$ cat src/rtl/uart_pkg.sv
// Shared types and constants for the 8N1 UART receive path.
package uart_pkg;

  typedef enum logic [1:0] {
    IDLE,
    START,
    DATA,
    STOP
  } rx_state_t;

  localparam int unsigned DATA_BITS        = 8;
  localparam int unsigned BAUD_DIV_DEFAULT = 5208;

endpackage

$ cat src/rtl/sync_2ff.sv
// Generic two-flop synchroniser for a single asynchronous input bit.
module sync_2ff #(
  parameter logic RESET_VAL = 1'b0
) (
  input  logic clk,
  input  logic rst_n,
  input  logic d,
  output logic q
);

  logic meta;

  always_ff @(posedge clk) begin
    if (!rst_n) begin
      meta <= RESET_VAL;
      q    <= RESET_VAL;
    end else begin
      meta <= d;
      q    <= meta;
    end
  end

endmodule

$ cat src/rtl/uart_rx_frame.sv
// 8N1 UART receiver: mid-bit sampling, LSB-first deserialiser, sticky rdy.
// Optional stop-bit checking with frm_err output when UART_FRM_ERR_EN is defined.
module uart_rx_frame
  import uart_pkg::*;
#(
  parameter int unsigned BAUD_DIV = BAUD_DIV_DEFAULT
) (
  input  logic       clk,
  input  logic       rst_n,
  input  logic       RX,
  input  logic       clr_rdy,
  output logic       rdy,
  output logic [7:0] rx_data
`ifdef UART_FRM_ERR_EN
  ,
  output logic       frm_err
`endif
);

  localparam int unsigned CW = $clog2(BAUD_DIV);
  localparam logic [CW-1:0] HALF_LOAD = CW'(BAUD_DIV / 2 - 1);
  localparam logic [CW-1:0] FULL_LOAD = CW'(BAUD_DIV - 1);
  localparam logic [3:0]    LAST_BIT  = 4'(DATA_BITS - 1);

  rx_state_t state, state_nx;

  logic          rx_s;
  logic          rx_prev;
  logic [1:0]    settle;
  logic          fall;
  logic [CW-1:0] baud_cnt;
  logic          expired;
  logic [3:0]    bit_cnt;
  logic [7:0]    shreg;

  logic load_half;
  logic load_full;
  logic shift_en;
  logic clr_bits;
  logic complete;
  logic stop_bad;

  sync_2ff #(.RESET_VAL(1'b1)) u_rx_sync (
    .clk   (clk),
    .rst_n (rst_n),
    .d     (RX),
    .q     (rx_s)
  );

  // History is forced low until the synchroniser holds real line data, so a
  // line that is already low when reset releases never counts as a start edge.
  assign fall    = rx_prev && !rx_s;
  assign expired = (baud_cnt == '0);

  always_ff @(posedge clk) begin
    if (!rst_n) state <= IDLE;
    else        state <= state_nx;
  end

  always_comb begin
    state_nx = state;
    case (state)
      IDLE:  if (fall) state_nx = START;
      START: if (expired) state_nx = rx_s ? IDLE : DATA;
      DATA:  if (expired && bit_cnt == LAST_BIT) state_nx = STOP;
      STOP:  if (expired) state_nx = IDLE;
      default: state_nx = IDLE;
    endcase
  end

  always_comb begin
    load_half = 1'b0;
    load_full = 1'b0;
    shift_en  = 1'b0;
    clr_bits  = 1'b0;
    complete  = 1'b0;
    stop_bad  = 1'b0;
    case (state)
      IDLE:  load_half = fall;
      START: begin
        if (expired && !rx_s) begin
          load_full = 1'b1;
          clr_bits  = 1'b1;
        end
      end
      DATA: begin
        if (expired) begin
          shift_en  = 1'b1;
          load_full = 1'b1;
        end
      end
      STOP: begin
        if (expired) begin
`ifdef UART_FRM_ERR_EN
          complete = rx_s;
          stop_bad = !rx_s;
`else
          complete = 1'b1;
`endif
        end
      end
      default: ;
    endcase
  end

  always_ff @(posedge clk) begin
    if (!rst_n) begin
      settle   <= '0;
      rx_prev  <= 1'b0;
      baud_cnt <= '0;
      bit_cnt  <= '0;
      shreg    <= '0;
      rx_data  <= '0;
      rdy      <= 1'b0;
    end else begin
      settle  <= {settle[0], 1'b1};
      rx_prev <= settle[1] ? rx_s : 1'b0;

      if (load_half)                     baud_cnt <= HALF_LOAD;
      else if (load_full)                baud_cnt <= FULL_LOAD;
      else if (state != IDLE && !expired) baud_cnt <= baud_cnt - CW'(1);

      if (clr_bits)      bit_cnt <= '0;
      else if (shift_en) bit_cnt <= bit_cnt + 4'd1;

      if (shift_en) shreg <= {rx_s, shreg[7:1]};

      if (complete) rx_data <= shreg;

      if (complete)     rdy <= 1'b1;
      else if (clr_rdy) rdy <= 1'b0;
    end
  end

`ifdef UART_FRM_ERR_EN
  always_ff @(posedge clk) begin
    if (!rst_n) frm_err <= 1'b0;
    else        frm_err <= stop_bad;
  end
`else
  logic unused_stop_bad;
  assign unused_stop_bad = stop_bad;
`endif

endmodule

$ cat config.mk
export PLATFORM = ihp-sg13g2
export DESIGN_NAME = uart_rx_frame
export DESIGN_NICKNAME = d
export VERILOG_FILES = /design/src/rtl/uart_pkg.sv /design/src/rtl/sync_2ff.sv /design/src/rtl/uart_rx_frame.sv
export SDC_FILE = /design/constraint.sdc
export NUM_CORES = 1
export LEC_CHECK = 0
export BUFFER_PORTS_ARGS = -buffer_cell sg13g2_buf_1
export CAP_MARGIN = 20
export CORE_MARGIN = 25
export CORE_UTILIZATION = 49
export DETAILED_ROUTE_END_ITERATION = 10
export PLACE_DENSITY = 0.74
export SLEW_MARGIN = 40
export SYNTH_ARGS = -nofsm -noshare
export SYNTH_HDL_FRONTEND = slang
export SYNTH_SLANG_ARGS = --single-unit
export TNS_END_PERCENT = 10
$ cat constraint.sdc
create_clock -name clk -period 3 [get_ports clk]
set_input_delay 0.15 -clock clk [delete_from_list [all_inputs] [get_ports clk]]
set_output_delay 0.15 -clock clk [all_outputs]
set_load 0.005 [all_outputs]
---- After elaboration in Yosys (flattened, before gate mapping) ----
Cells that the tools add are included.
storage, ports and cells
  bits in registers ....................... 41
  input port bits ......................... 4
  output and inout port bits .............. 9
  logic and storage cells ................. 60
operators by class
  add/subtract/negate cells ............... 2
  eq/ne operators ......................... 8
  multiplexer cells ....................... 19
  bitwise logic cells ..................... 1
  reduce and logical (&&, ||, !) cells .... 17
operator list
  kind                                                  number
  two-way mux 13 bit                                    2
  zero test 13 bit                                      1
  subtractor 13 x 1 -> 13 bit (second input constant)   1
  two-way mux 12 bit                                    1
  two-way mux 2 bit                                     5
  two-way mux 1 bit                                     9
  inequality test 2 bit (second input constant)         4
  one-hot mux 2 bit (4 select lines)                    1
  nonzero test 2 bit                                    3
  adder 4 x 1 -> 4 bit (second input constant)          1
  equality test 2 bit (second input constant)           2
  equality test 4 x 3 -> 1 bit (second input constant)  1
  logical AND 1 bit                                     4
  AND reduction 4 bit                                   1
  OR reduction 2 bit                                    2
  nonzero test 3 bit                                    1
  OR reduction 3 bit                                    1
  equality test 2 x 1 -> 1 bit (second input constant)  1
  zero test 1 bit                                       2
  zero test 2 bit                                       1
  one-hot mux 1 bit (2 select lines)                    1
  AND reduction 2 bit                                   1
  NOT 1 bit                                             1

---- Depth between registers and ports, before layout ----
Gate-level depths: netlist of run 1.
  depth in word-level cells ............... 6
  depth in mapped cells ................... 8
  gate-level depth less buffers ........... 5

---- Modules after synthesis ----
From an unflattened synthesis of run 1, not the netlist that was laid out.
unflattened totals
  cell total of the unflattened synthesis .. 211
  area, all modules ....................... 3626.9 sq um
modules (own cells, without submodules)
  module         times used  cells each  area an instance (sq um)  sequential area each (sq um)
  uart_rx_frame  1           206         3503.6                    1910.6
  sync_2ff       1           5           123.4                     98.0

---- Worst setup path before layout of run 1 ----
No wires, ideal clock.
  path type ............................... reg-to-reg
  from .................................... reg baud_cnt[4]
  to ...................................... reg rx_data[6]
  library setup time ...................... 0.121 ns
  arrival ................................. 1.039 ns
  data required time ...................... 2.879 ns
  slack ................................... 1.840 ns
  stages on the path, launching flop included .. 9
  buffers on the path ..................... 3
  clock period less this slack ............ 1.160 ns
  path through ............................ dfrbpq_1 nor4_2 and4_1 buf_8 nand3_1 buf_4 buf_16 nand3_1 o21ai_1
on the way
  longest elaborated chain between the ends .. 3
ends and longest elaborated chain
  element                   RTL line              text
  start: declaration        uart_rx_frame.sv:31   logic [CW-1:0] baud_cnt;
  start signal: assignment  uart_rx_frame.sv:121  else if (state != IDLE && !expired) baud_cnt <= baud_cnt - CW'(1);
  zero test 13 bit          uart_rx_frame.sv:53   assign expired = (baud_cnt == '0);
  two-way mux 1 bit         uart_rx_frame.sv:93   if (expired) begin
  two-way mux 1 bit         uart_rx_frame.sv:78   case (state)
  end signal: assignment    uart_rx_frame.sv:128  if (complete) rx_data <= shreg;
  end: declaration          uart_rx_frame.sv:13   output logic [7:0] rx_data
No other way between the ends.
A chain may end at the register's enable or synchronous reset.

---- Worst setup path in the final report of run 1 ----
  from .................................... reg baud_cnt[4]
  to ...................................... reg bit_cnt[3]
on the way
  longest elaborated chain between the ends .. 5
  elaborated cells on any way between the ends .. 7
  those cells by class .................... mux (4); reduce/logical (3)
ends and longest elaborated chain
  element                              RTL line              text
  zero test 13 bit *                   uart_rx_frame.sv:53
  logical AND 1 bit                    uart_rx_frame.sv:81   if (expired && !rx_s) begin
  two-way mux 1 bit                    uart_rx_frame.sv:81
  two-way mux 1 bit                    uart_rx_frame.sv:78
  OR reduction 2 bit (no source line)  --
  end signal: assignment               uart_rx_frame.sv:124  else if (shift_en) bit_cnt <= bit_cnt + 4'd1;
  end: declaration                     uart_rx_frame.sv:33   logic [3:0] bit_cnt;
Mark *: on every way between the ends. The rest lies on a longest branch, timed or not.

==> results of run 1 <==
stage by stage:
stage | area [sq um] | setup WS [ns] | instances | power [mW] | hold slack (ns)
finish | 4150 | 1.50 | 283 | 1.17 | 0.0817
global route | 4150 | 1.33 | 283 | 1.22 | 0.0716
CTS | 4150 | 1.49 | 283 | 1.17 | 0.0758
detailed placement | 3980 | 1.54 | 267 | 0.937 | 0.253
global placement | 3980 | 1.61 | 267 | 0.932 | 0.252
floorplan | 3990 | 1.84 | 256 | 0.941 | 0.182
layout by cell type (no fill, tap or decap), drive strengths merged:
cell,netlist,layout
dfrbpq,41,41
tiehi,1,41
buf,13,33
nand3,25,25
nor2,22,22
nand2,21,21
a21oi,19,19
o21ai,15,15
inv,7,14
nor3,7,7
nand2b,6,6
nor4,6,6
or2,5,5
xor2,4,4
nand4,3,3
a221oi,3,3
or3,3,3
nand3b,3,3
nor2b,2,2
and3,2,2
or4,2,2
and2,2,2
a21o,1,1
and4,1,1
xnor2,1,1
a22oi,1,1
flip-flops by register name, summed over array words and instances, names as in the netlist:
signal / flops
rx_data: 8
rdy: 1
settle: 2
u_rx_sync.meta: 1
state: 2
baud_cnt: 13
rx_prev: 1
shreg: 8
u_rx_sync.q: 1
bit_cnt: 4
worst max-delay path, stage by stage (launching register included):
cell and delay [ns]:
dfrbpq_1 0.23, nor4_2 0.24, nand4_1 0.45, nor4_1 0.28, xnor2_1 0.14, nor2_1 0.05
Yosys cell counts, types with 2 or more instances:
library cell / count
xor2_1: 4
nand3b_1: 3
buf_1: 6
and3_1: 2
nand2b_1: 6
o21ai_1: 15
dfrbpq_1: 41
nand4_1: 3
nor4_2: 3
nand3_1: 25
buf_8: 2
nor3_1: 7
nand2_1: 20
nor4_1: 3
and2_1: 2
a21oi_1: 19
or4_1: 2
or3_1: 3
a221oi_1: 3
nor2_1: 22
or2_1: 5
buf_2: 2
nor2b_1: 2
buf_4: 2
inv_1: 7
cells by family after synthesis:
group / after synthesis / share of synthesized area (%)
AOI/OAI and AO/OA: 39 / 10.1
buffers and inverters: 20 / 5.98
DFF: 41 / 54.2
and+or+nand+nor: 110 / 27.5
other: 1 / 0.196
xor gates and xnor gates: 5 / 1.96
layer usage:
metal / routed length (microns) / GRT usage [%] / vias up
Metal1: - / - / 866
Metal2: 2940 / 10.7 / 706
Metal3: 2480 / 6.67 / 42
Metal4: 167 / 0.142 / 4
Metal5: 12 / 0 / -
final timing paths:
check                              endpoint  cells past startpoint                startpoint
setup / recovery    bit_cnt[3]$_SDFFE_PP0P_                      5  baud_cnt[4]$_SDFFE_PP0P_
hold / removal    u_rx_sync.meta$_SDFF_PN1_                      2                        RX
setup reg to reg    bit_cnt[3]$_SDFFE_PP0P_                      5  baud_cnt[4]$_SDFFE_PP0P_
hold reg to reg        settle[1]$_SDFF_PN0_                      1         settle[0]$_DFF_P_
where the power goes:
part / switching (mW) / total [mW] / internal (mW)
logic: 0.110 / 0.160 / 0.0498
clock network: 0.123 / 0.240 / 0.117
registers: 0.0117 / 0.770 / 0.758
total: 0.245 / 1.17 / 0.925
area by class of cell:
type	instances	area [sq um]
Multi-Input combinational cell	154	1470
Timing Repair Buffer	24	174
Clock inverter	7	38.1
Clock buffer	9	131
Tie cell	41	298
Fill cell	403	3030
Inverter	7	38.1
Sequential cell	41	2010
==> flow_summary_export.csv, run 1 <==
group,metric,value,unit
placed_design,hpwl,4.28,mm
grt,grt_antenna_before_repair,0,
logic_synthesis,syn_inst,216,
clock_network,clk_pin_slew,0.04,ns
detailed_routing,first_iter_violations,93,
status,status,"completed",
clock_network,clk-insertion-delay-late,0.22,ns
sta,hold_viol_final,0,
floorplanning,core_area,7190,sq um
pwr,leakagePower,202,nW
detailed_routing,wl_per_cell,19.8,microns
clock_network,cts_setup_buffers,0,
logic_synthesis,ys_types,32,
placed_design,numPortBuffers,12,
logic_synthesis,yosysWarnings,1,
detailed_routing,drtPass1Iterations,4,
clock_network,root_buffer,"buf_4",
floorplanning,initial_core_util,51.5,%
detailed_routing,avgViaCountPerCell,5.72,
clock_network,clockBufferDepth,2,
placed_design,gp_congestion,0.475,
pwr,ir_drop,2.78,mV
layout,syn2layout_area_growth,12.2,%
floorplanning,die_y,137,microns
sta,fin_setup_tns,0,ns
sta,maxSlewHeadroom,82.5,%
detailed_routing,drt-total-wl,5.60,mm
grt,grt_use_total,4.27,%
sta,skew,0.00471,ns
logic_synthesis,synthFlopType,"dfrbpq_1",
logic_synthesis,yosysSeqAreaShare,54.2,%
run,drv_cap,0,
clock_network,cts_made_buffers,9,
layout,diodes,0,
critical_path,cp.arrival,1.61,ns
logic_synthesis,ys_ff_latch,41,
sta,slew_viol_final,0,
critical_path,worstPathRequired,3.11,ns
grt,grt_max_degree,9,
clock_network,ctsHoldBuffers,0,
clock_network,htree_levels,3,
sta,post-route-period-util,50.1,%
pwr,powerDensity,282,nW/um^2
grt,grt_overflow,0,
detailed_routing,drc_errors,0,
detailed_routing,drtAntennaViolNets,0,
layout,drive_above_1_share,4.59,%
critical_path,worstSetupPathType,"reg2reg",
sta,period_minus_slack,1.50,ns
detailed_routing,via_count,1618,
grt,grt_pass1_wl,9.27,mm
floorplanning,ios,13,
clock_network,cts_tree,"done",
layout,fin_nets,282,
sta,drv_fanout,0,
logic_synthesis,ys_top_cells_by_area,"dfrbpq_1, nand3_1, a21oi_1",
floorplanning,chipWidth,137,microns
critical_path,crit_fanout,8,
layout,final_core_util,57.8,%
sta,worstMarginPinSlew,0.439,ns
logic_synthesis,avgSynthCellArea,17.1,sq um
sta,maxClockFrequency,666,MHz
critical_path,crit_path_start_kind,"register",
critical_path,cp-end-kind,"register",
floorplanning,fp.dieArea,18800,sq um
grt,grt_pass1_vias,1611,
floorplanning,rows,22,
sta,rsz0062_at_grt,"false",
sta,setup_violations,0,
logic_synthesis,yosysTopAreaCell,"dfrbpq_1",
clock_network,cts.sinks,41,
floorplanning,well_tap_count,0,
critical_path,rrSetupSlack,1.50,ns
clock_network,cts_resized,0,
logic_synthesis,syn_area,3700,sq um
hold_path,hold_path_class,"in2reg",
logic_synthesis,synth_top_area_share,54.2,%
Power figures use the tool's default switching activity.
==> run 2: changes to the inputs <==
==> constraint.sdc (replaced) <==
create_clock -name clk -period 1.5 [get_ports clk]
set_input_delay 0.075 -clock clk [delete_from_list [all_inputs] [get_ports clk]]
set_output_delay 0.075 -clock clk [all_outputs]
set_load 0.005 [all_outputs]
==> run 2 against run 1 <==
  * Sequential share of layout area down 0.89 points
  * Die area unchanged
  * Sequential power increased by 100%
  * Wire length increased by 2.4%
  * Final area increased by 1.9%
  * Cell count grew 3.2%
  * Count of clock-buffer cells in the layout is the same
  * Utilization is 1.1 points higher
  * Via count down 0.25%
  * Global-route usage increased by 0.052 points
  * Hold slack lost 0.023 ns
  * Largest power group unchanged
==> flow_summary_export.csv, run 2 (same netlist as run 1, synthesis figures left out) <==
group,metric,value,unit
hold_path,worstHoldPathCells,3,
placed_design,pre_cts_slack,0.144,ns
floorplanning,chipWidth,137,microns
layout,drive_above_1_share,5.14,%
sta,setup_violations,0,
sta,hold_viol_final,0,
detailed_routing,first_iter_violations,137,
detailed_routing,avgViaCountPerCell,5.53,
sta,worstMarginPinSlew,0.312,ns
sta,fin_setup_tns,0,ns
clock_network,root_buffer,"buf_4",
pwr,ir_drop,3.45,mV
clock_network,clk-insertion-delay-late,0.23,ns
sta,rsz0062_at_grt,"false",
critical_path,worstSetupPathType,"reg2reg",
floorplanning,ios,13,
sta,post-route-period-util,94.1,%
grt,grt_pass1_vias,1671,
floorplanning,well_tap_count,0,
clock_network,htree_levels,3,
floorplanning,rows,22,
layout,largest_reg_flops,13,
critical_path,worstReg2RegStart,"baud_cnt[4]$_SDFFE_PP0P_",
clock_network,clk_pin_slew,0.04,ns
sta,drv_fanout,0,
critical_path,cp-end-kind,"register",
pwr,p_total,2.38,mW
grt,grt_pass1_wl,9.43,mm
floorplanning,fp.dieArea,18800,sq um
grt,grt_use_total,4.32,%
floorplanning,core_area,7190,sq um
hold_path,hold_end,"rdy$_SDFFE_PN0P_",
layout,diodes,0,
detailed_routing,via_count,1614,
critical_path,rrSetupSlack,0.09,ns
clock_network,cts_made_buffers,9,
detailed_routing,drtPass1Iterations,4,
detailed_routing,drt-total-wl,5.73,mm
sta,maxClockFrequency,708,MHz
clock_network,clockBufferDepth,2,
placed_design,gp_congestion,0.472,
placed_design,place_area,4020,sq um
sta,fin_ws,0.0886,ns
placed_design,numPortBuffers,12,
run,drv_cap,0,
grt,grt_max_degree,9,
layout,regMostFlops,"baud_cnt",
critical_path,cp.arrival,1.51,ns
placed_design,hpwl,4.37,mm
sta,skew,0.00595,ns
critical_path,critical-path-max-stage-delay,0.29,ns
pwr,leakagePower,195,nW
clock_network,cts_tree,"done",
detailed_routing,wl_per_cell,19.6,microns
sta,maxSlewHeadroom,87.6,%
hold_path,hold_path_class,"in2reg",
critical_path,r2r-end,"bit_cnt[2]$_SDFFE_PP0P_",
grt,grt_overflow,0,
grt,grt_antenna_before_repair,0,
layout,final_area,4230,sq um
clock_network,cts.sinks,41,
critical_path,worstPathRequired,1.60,ns
layout,final_core_util,58.9,%
critical_path,crit_fanout,6,
detailed_routing,drc_errors,0,
critical_path,crit_chain,"nor4_2 -> and4_2 -> buf_1 -> nand4_1 -> xor2_1 -> nor2_1",
layout,fin_nets,291,
critical_path,slowest_stage,"and4_2",
sta,slew_viol_final,0,
floorplanning,initial_core_util,51.5,%
pwr,powerDensity,562,nW/um^2
layout,largest_registers,"baud_cnt (13), rx_data (8), shreg (8)",
critical_path,crit_path_start_kind,"register",
hold_path,min-delay-start,"clr_rdy",
sta,period_minus_slack,1.41,ns
layout,layout_common_cells,"dfrbpq_1, tiehi, buf_1",
status,status,"completed",
layout,syn2layout_area_growth,14.3,%
critical_path,worstRegToRegCells,6,
floorplanning,die_y,137,microns
detailed_routing,drtAntennaViolNets,0,
run 2: cell count changes in the layout (fill, tap and decap cells not counted):
cell	previous run	this run
and4_1	1	0
and4_2	0	1
buf_1	24	31
buf_2	0	1
dlygate4sd3_1	0	1
run 2: what timing repair did:
item | in CTS | in global routing
hold buffers | 0 | 1
gates resized for setup | 0 | 1
endpoints found under the hold margin | 0 | 1
endpoints found under the setup margin | 0 | 1
setup buffers | 0 | 3
run 2: how the worst max path moves through the flow:
stage                             startpoint                  endpoint  slack (ns)  cells after the start
floorplan           baud_cnt[4]$_SDFFE_PP0P_   rx_data[6]$_SDFFE_PN0P_        0.34                      8
global placement    baud_cnt[4]$_SDFFE_PP0P_  baud_cnt[1]$_SDFFE_PN0P_        0.19                      6
detailed placement  baud_cnt[4]$_SDFFE_PP0P_   bit_cnt[2]$_SDFFE_PP0P_        0.14                      6
CTS                 baud_cnt[4]$_SDFFE_PP0P_   bit_cnt[2]$_SDFFE_PP0P_        0.11                      6
global route        baud_cnt[4]$_SDFFE_PP0P_   bit_cnt[2]$_SDFFE_PP0P_       0.006                      6
finish              baud_cnt[4]$_SDFFE_PP0P_   bit_cnt[2]$_SDFFE_PP0P_        0.09                      6
run 2: report_power, final:
group	internal (mW)	switching (mW)	total, mW
combinational	0.119	0.226	0.344
sequential	1.52	0.0239	1.54
clock	0.234	0.259	0.493
run 2: worst max-delay path, delay by kind of cell, from the launching register on:
family                 cells  cell delay (ns)
AND/OR/NAND/NOR            4             0.78
flip-flops                 1             0.24
buffers and inverters      1             0.13
XOR/XNOR                   1             0.13
run 2: routing by layer:
metal	track usage (%)	routed length [microns]	up-vias	share of wire, %
Metal4	0	85	0	1.5
Metal1	-	-	894	-
Metal2	11.0	3190	704	56
Metal3	6.71	2460	16	43
Metal5	0	0	-	0
run 2: area by class of cell:
class,instances,area (sq um)
Sequential cell,41,2010
Clock buffer,9,131
Tie cell,41,298
Clock inverter,7,38.1
Timing Repair Buffer,33,250
Inverter,7,38.1
Multi-Input combinational cell,154,1470
Fill cell,410,2950
run 2: metrics by stage:
| step | cells | hold slack, ns |
|---|---|---|
| 6_report | 292 | 0.0583 |
| 4_1_cts | 288 | 0.00161 |
| 2_1_floorplan | 256 | 0.107 |
| 3_3_place_gp | 272 | 0.234 |
| 5_1_grt | 292 | 0.0535 |
| 3_5_place_dp | 272 | 0.245 |
==> run 3: changes to the inputs <==
--- a/config.mk
+++ b/config.mk
@@ -11,6 +11,7 @@
 export CORE_UTILIZATION = 49
 export DETAILED_ROUTE_END_ITERATION = 10
 export PLACE_DENSITY = 0.74
+export SKIP_LAST_GASP = 1
 export SLEW_MARGIN = 40
 export SYNTH_ARGS = -nofsm -noshare
 export SYNTH_HDL_FRONTEND = slang
==> constraint.sdc (replaced) <==
create_clock -name clk -period 1.43 [get_ports clk]
set_input_delay 0.0715 -clock clk [delete_from_list [all_inputs] [get_ports clk]]
set_output_delay 0.0715 -clock clk [all_outputs]
set_load 0.005 [all_outputs]
==> run 3 against run 2 <==
  * Clock power rose by 3%
  * Setup slack improved by 0.0092 ns
  * Power rose by 5.5%
  * Utilization rose by 0.71 points
  * Flip-flop and latch count did not move
  * Sequential share of layout area fell by 0.56 points
  * Wire length fell by 1.5%
  * Sequential power rose by 5%
  * Largest power group unchanged
==> flow_summary_export.csv, run 3 (same netlist as run 1, synthesis figures left out) <==
group,metric,value,unit
layout,final_core_util,59.6,%
sta,maxClockFrequency,751,MHz
pwr,p_total,2.51,mW
floorplanning,chipWidth,137,microns
layout,drive_above_1_share,5.02,%
layout,largest_registers,"baud_cnt (13), rx_data (8), shreg (8)",
detailed_routing,via_count,1643,
grt,grt_max_degree,9,
layout,diodes,0,
clock_network,clk_pin_slew,0.04,ns
layout,fill_cells,403,
detailed_routing,drc_errors,0,
clock_network,cts_tree,"done",
detailed_routing,first_iter_violations,79,
detailed_routing,drt-total-wl,5.65,mm
layout,layout_common_cells,"dfrbpq_1, tiehi, buf_1",
clock_network,cts_made_buffers,9,
detailed_routing,wl_per_cell,18.9,microns
hold_path,hold_path_class,"in2reg",
clock_network,htree_levels,3,
clock_network,clockBufferDepth,2,
critical_path,cp-end-kind,"register",
layout,fin_nets,298,
floorplanning,ios,13,
sta,maxSlewHeadroom,86.9,%
detailed_routing,drtAntennaViolNets,0,
placed_design,dp.cells,279,
critical_path,worstSetupPathType,"reg2reg",
floorplanning,initial_core_util,51.5,%
pwr,ir_drop,4.71,mV
sta,setup_violations,0,
sta,hold_viol_final,0,
grt,grt_antenna_before_repair,0,
sta,post-route-period-util,93.2,%
floorplanning,well_tap_count,0,
sta,slew_viol_final,0,
critical_path,cp.arrival,1.43,ns
critical_path,crit_path_start_kind,"register",
layout,syn2layout_area_growth,15.6,%
grt,grt_pass1_wl,9.54,mm
floorplanning,rows,22,
sta,fin_ws,0.0978,ns
pwr,leakagePower,194,nW
run,drv_cap,0,
placed_design,hpwl,4.21,mm
critical_path,critical-path-max-stage-delay,0.29,ns
status,status,"completed",
placed_design,numPortBuffers,12,
layout,regMostFlops,"baud_cnt",
critical_path,slowest_stage,"and4_1",
detailed_routing,avgViaCountPerCell,5.49,
clock_network,clk-insertion-delay-late,0.23,ns
critical_path,rrSetupSlack,0.1,ns
grt,grt_pass1_vias,1694,
floorplanning,core_area,7190,sq um
sta,skew,0.00445,ns
layout,final_area,4280,sq um
clock_network,cts.sinks,41,
critical_path,crit_fanout,8,
layout,fin_cells,299,
detailed_routing,drtPass1Iterations,4,
floorplanning,die_y,137,microns
sta,period_minus_slack,1.33,ns
grt,grt_use_total,4.35,%
sta,rsz0062_at_grt,"true",
critical_path,critPathBufInv,2,
critical_path,cpLargestDelayFamily,"simple AND/OR/NAND/NOR gates",
layout,multi_input_area,1470,sq um
clock_network,root_buffer,"buf_4",
sta,worstMarginPinSlew,0.328,ns
sta,drv_fanout,0,
grt,grt_overflow,0,
floorplanning,fp.dieArea,18800,sq um
layout,seq_area,2010,sq um
critical_path,crit_chain,"nor4_2 -> and4_1 -> buf_1 -> buf_2 -> nand3_1 -> a21oi_1",
placed_design,gp_congestion,0.472,
placed_design,place_area,4070,sq um
pwr,powerDensity,586,nW/um^2
critical_path,worstPathRequired,1.52,ns
placed_design,pre_cts_slack,0.110,ns
layout,largest_reg_flops,13,
run 3: cell count changes in the layout (fill, tap and decap cells not counted), sizes merged:
| cell | change |
|---|---|
| buf | +7 |
run 3: cell type report:
class / instances / area share (%)
Sequential cell: 41 / 46.9
Multi-Input combinational cell: 154 / 34.2
Timing Repair Buffer: 40 / 7.08
Tie cell: 41 / 6.95
Clock buffer: 9 / 3.05
Clock inverter: 7 / 0.890
Inverter: 7 / 0.890
run 3: final timing paths:
check                          end  cells past startpoint                     start
max reg2reg  shreg[2]$_SDFFE_PN0P_                      6  baud_cnt[3]$_SDFFE_PN0P_
min reg2reg   settle[1]$_SDFF_PN0_                      1         settle[0]$_DFF_P_
min               rdy$_SDFFE_PN0P_                      3                   clr_rdy
max          shreg[2]$_SDFFE_PN0P_                      6  baud_cnt[3]$_SDFFE_PN0P_
run 3: what timing repair did:
| action | 4_1_cts | 5_1_grt |
|---|---|---|
| setup buffers | 0 | 3 |
| resized for setup | 0 | 0 |
| hold endpoints to repair | 1 | 0 |
| setup endpoints to repair | 0 | 11 |
| hold buffers | 1 | 0 |
run 3: metrics by stage:
| step | TNS [ns] | hold slack (ns) |
|---|---|---|
| floorplan | 0 | 0.104 |
| global placement | 0 | 0.233 |
| detailed placement | 0 | 0.232 |
| CTS | 0 | 0.0515 |
| global route | -0.109 | 0.0500 |
| finish | 0 | 0.0616 |
run 3: worst min-delay path: cells and delay by family:
| kind | cells | cell delay [ns] |
|---|---|---|
| and+or+nand+nor | 1 | 0.06 |
| buffers and inverters | 1 | 0.05 |
| AOI/OAI and AO/OA | 1 | 0.06 |
run 3: layer usage:
| layer | GRT usage (%) | vias to the layer above | routed length, microns |
|---|---|---|---|
| Metal1 | - | 907 | - |
| Metal2 | 10.9 | 705 | 3080 |
| Metal3 | 6.89 | 29 | 2450 |
| Metal4 | 0 | 2 | 103 |
| Metal5 | 0 | - | 7 |
run 3: report_power, final:
part	switching (mW)	internal (mW)
combinational	0.241	0.142
clock	0.265	0.246
sequential	0.0255	1.59
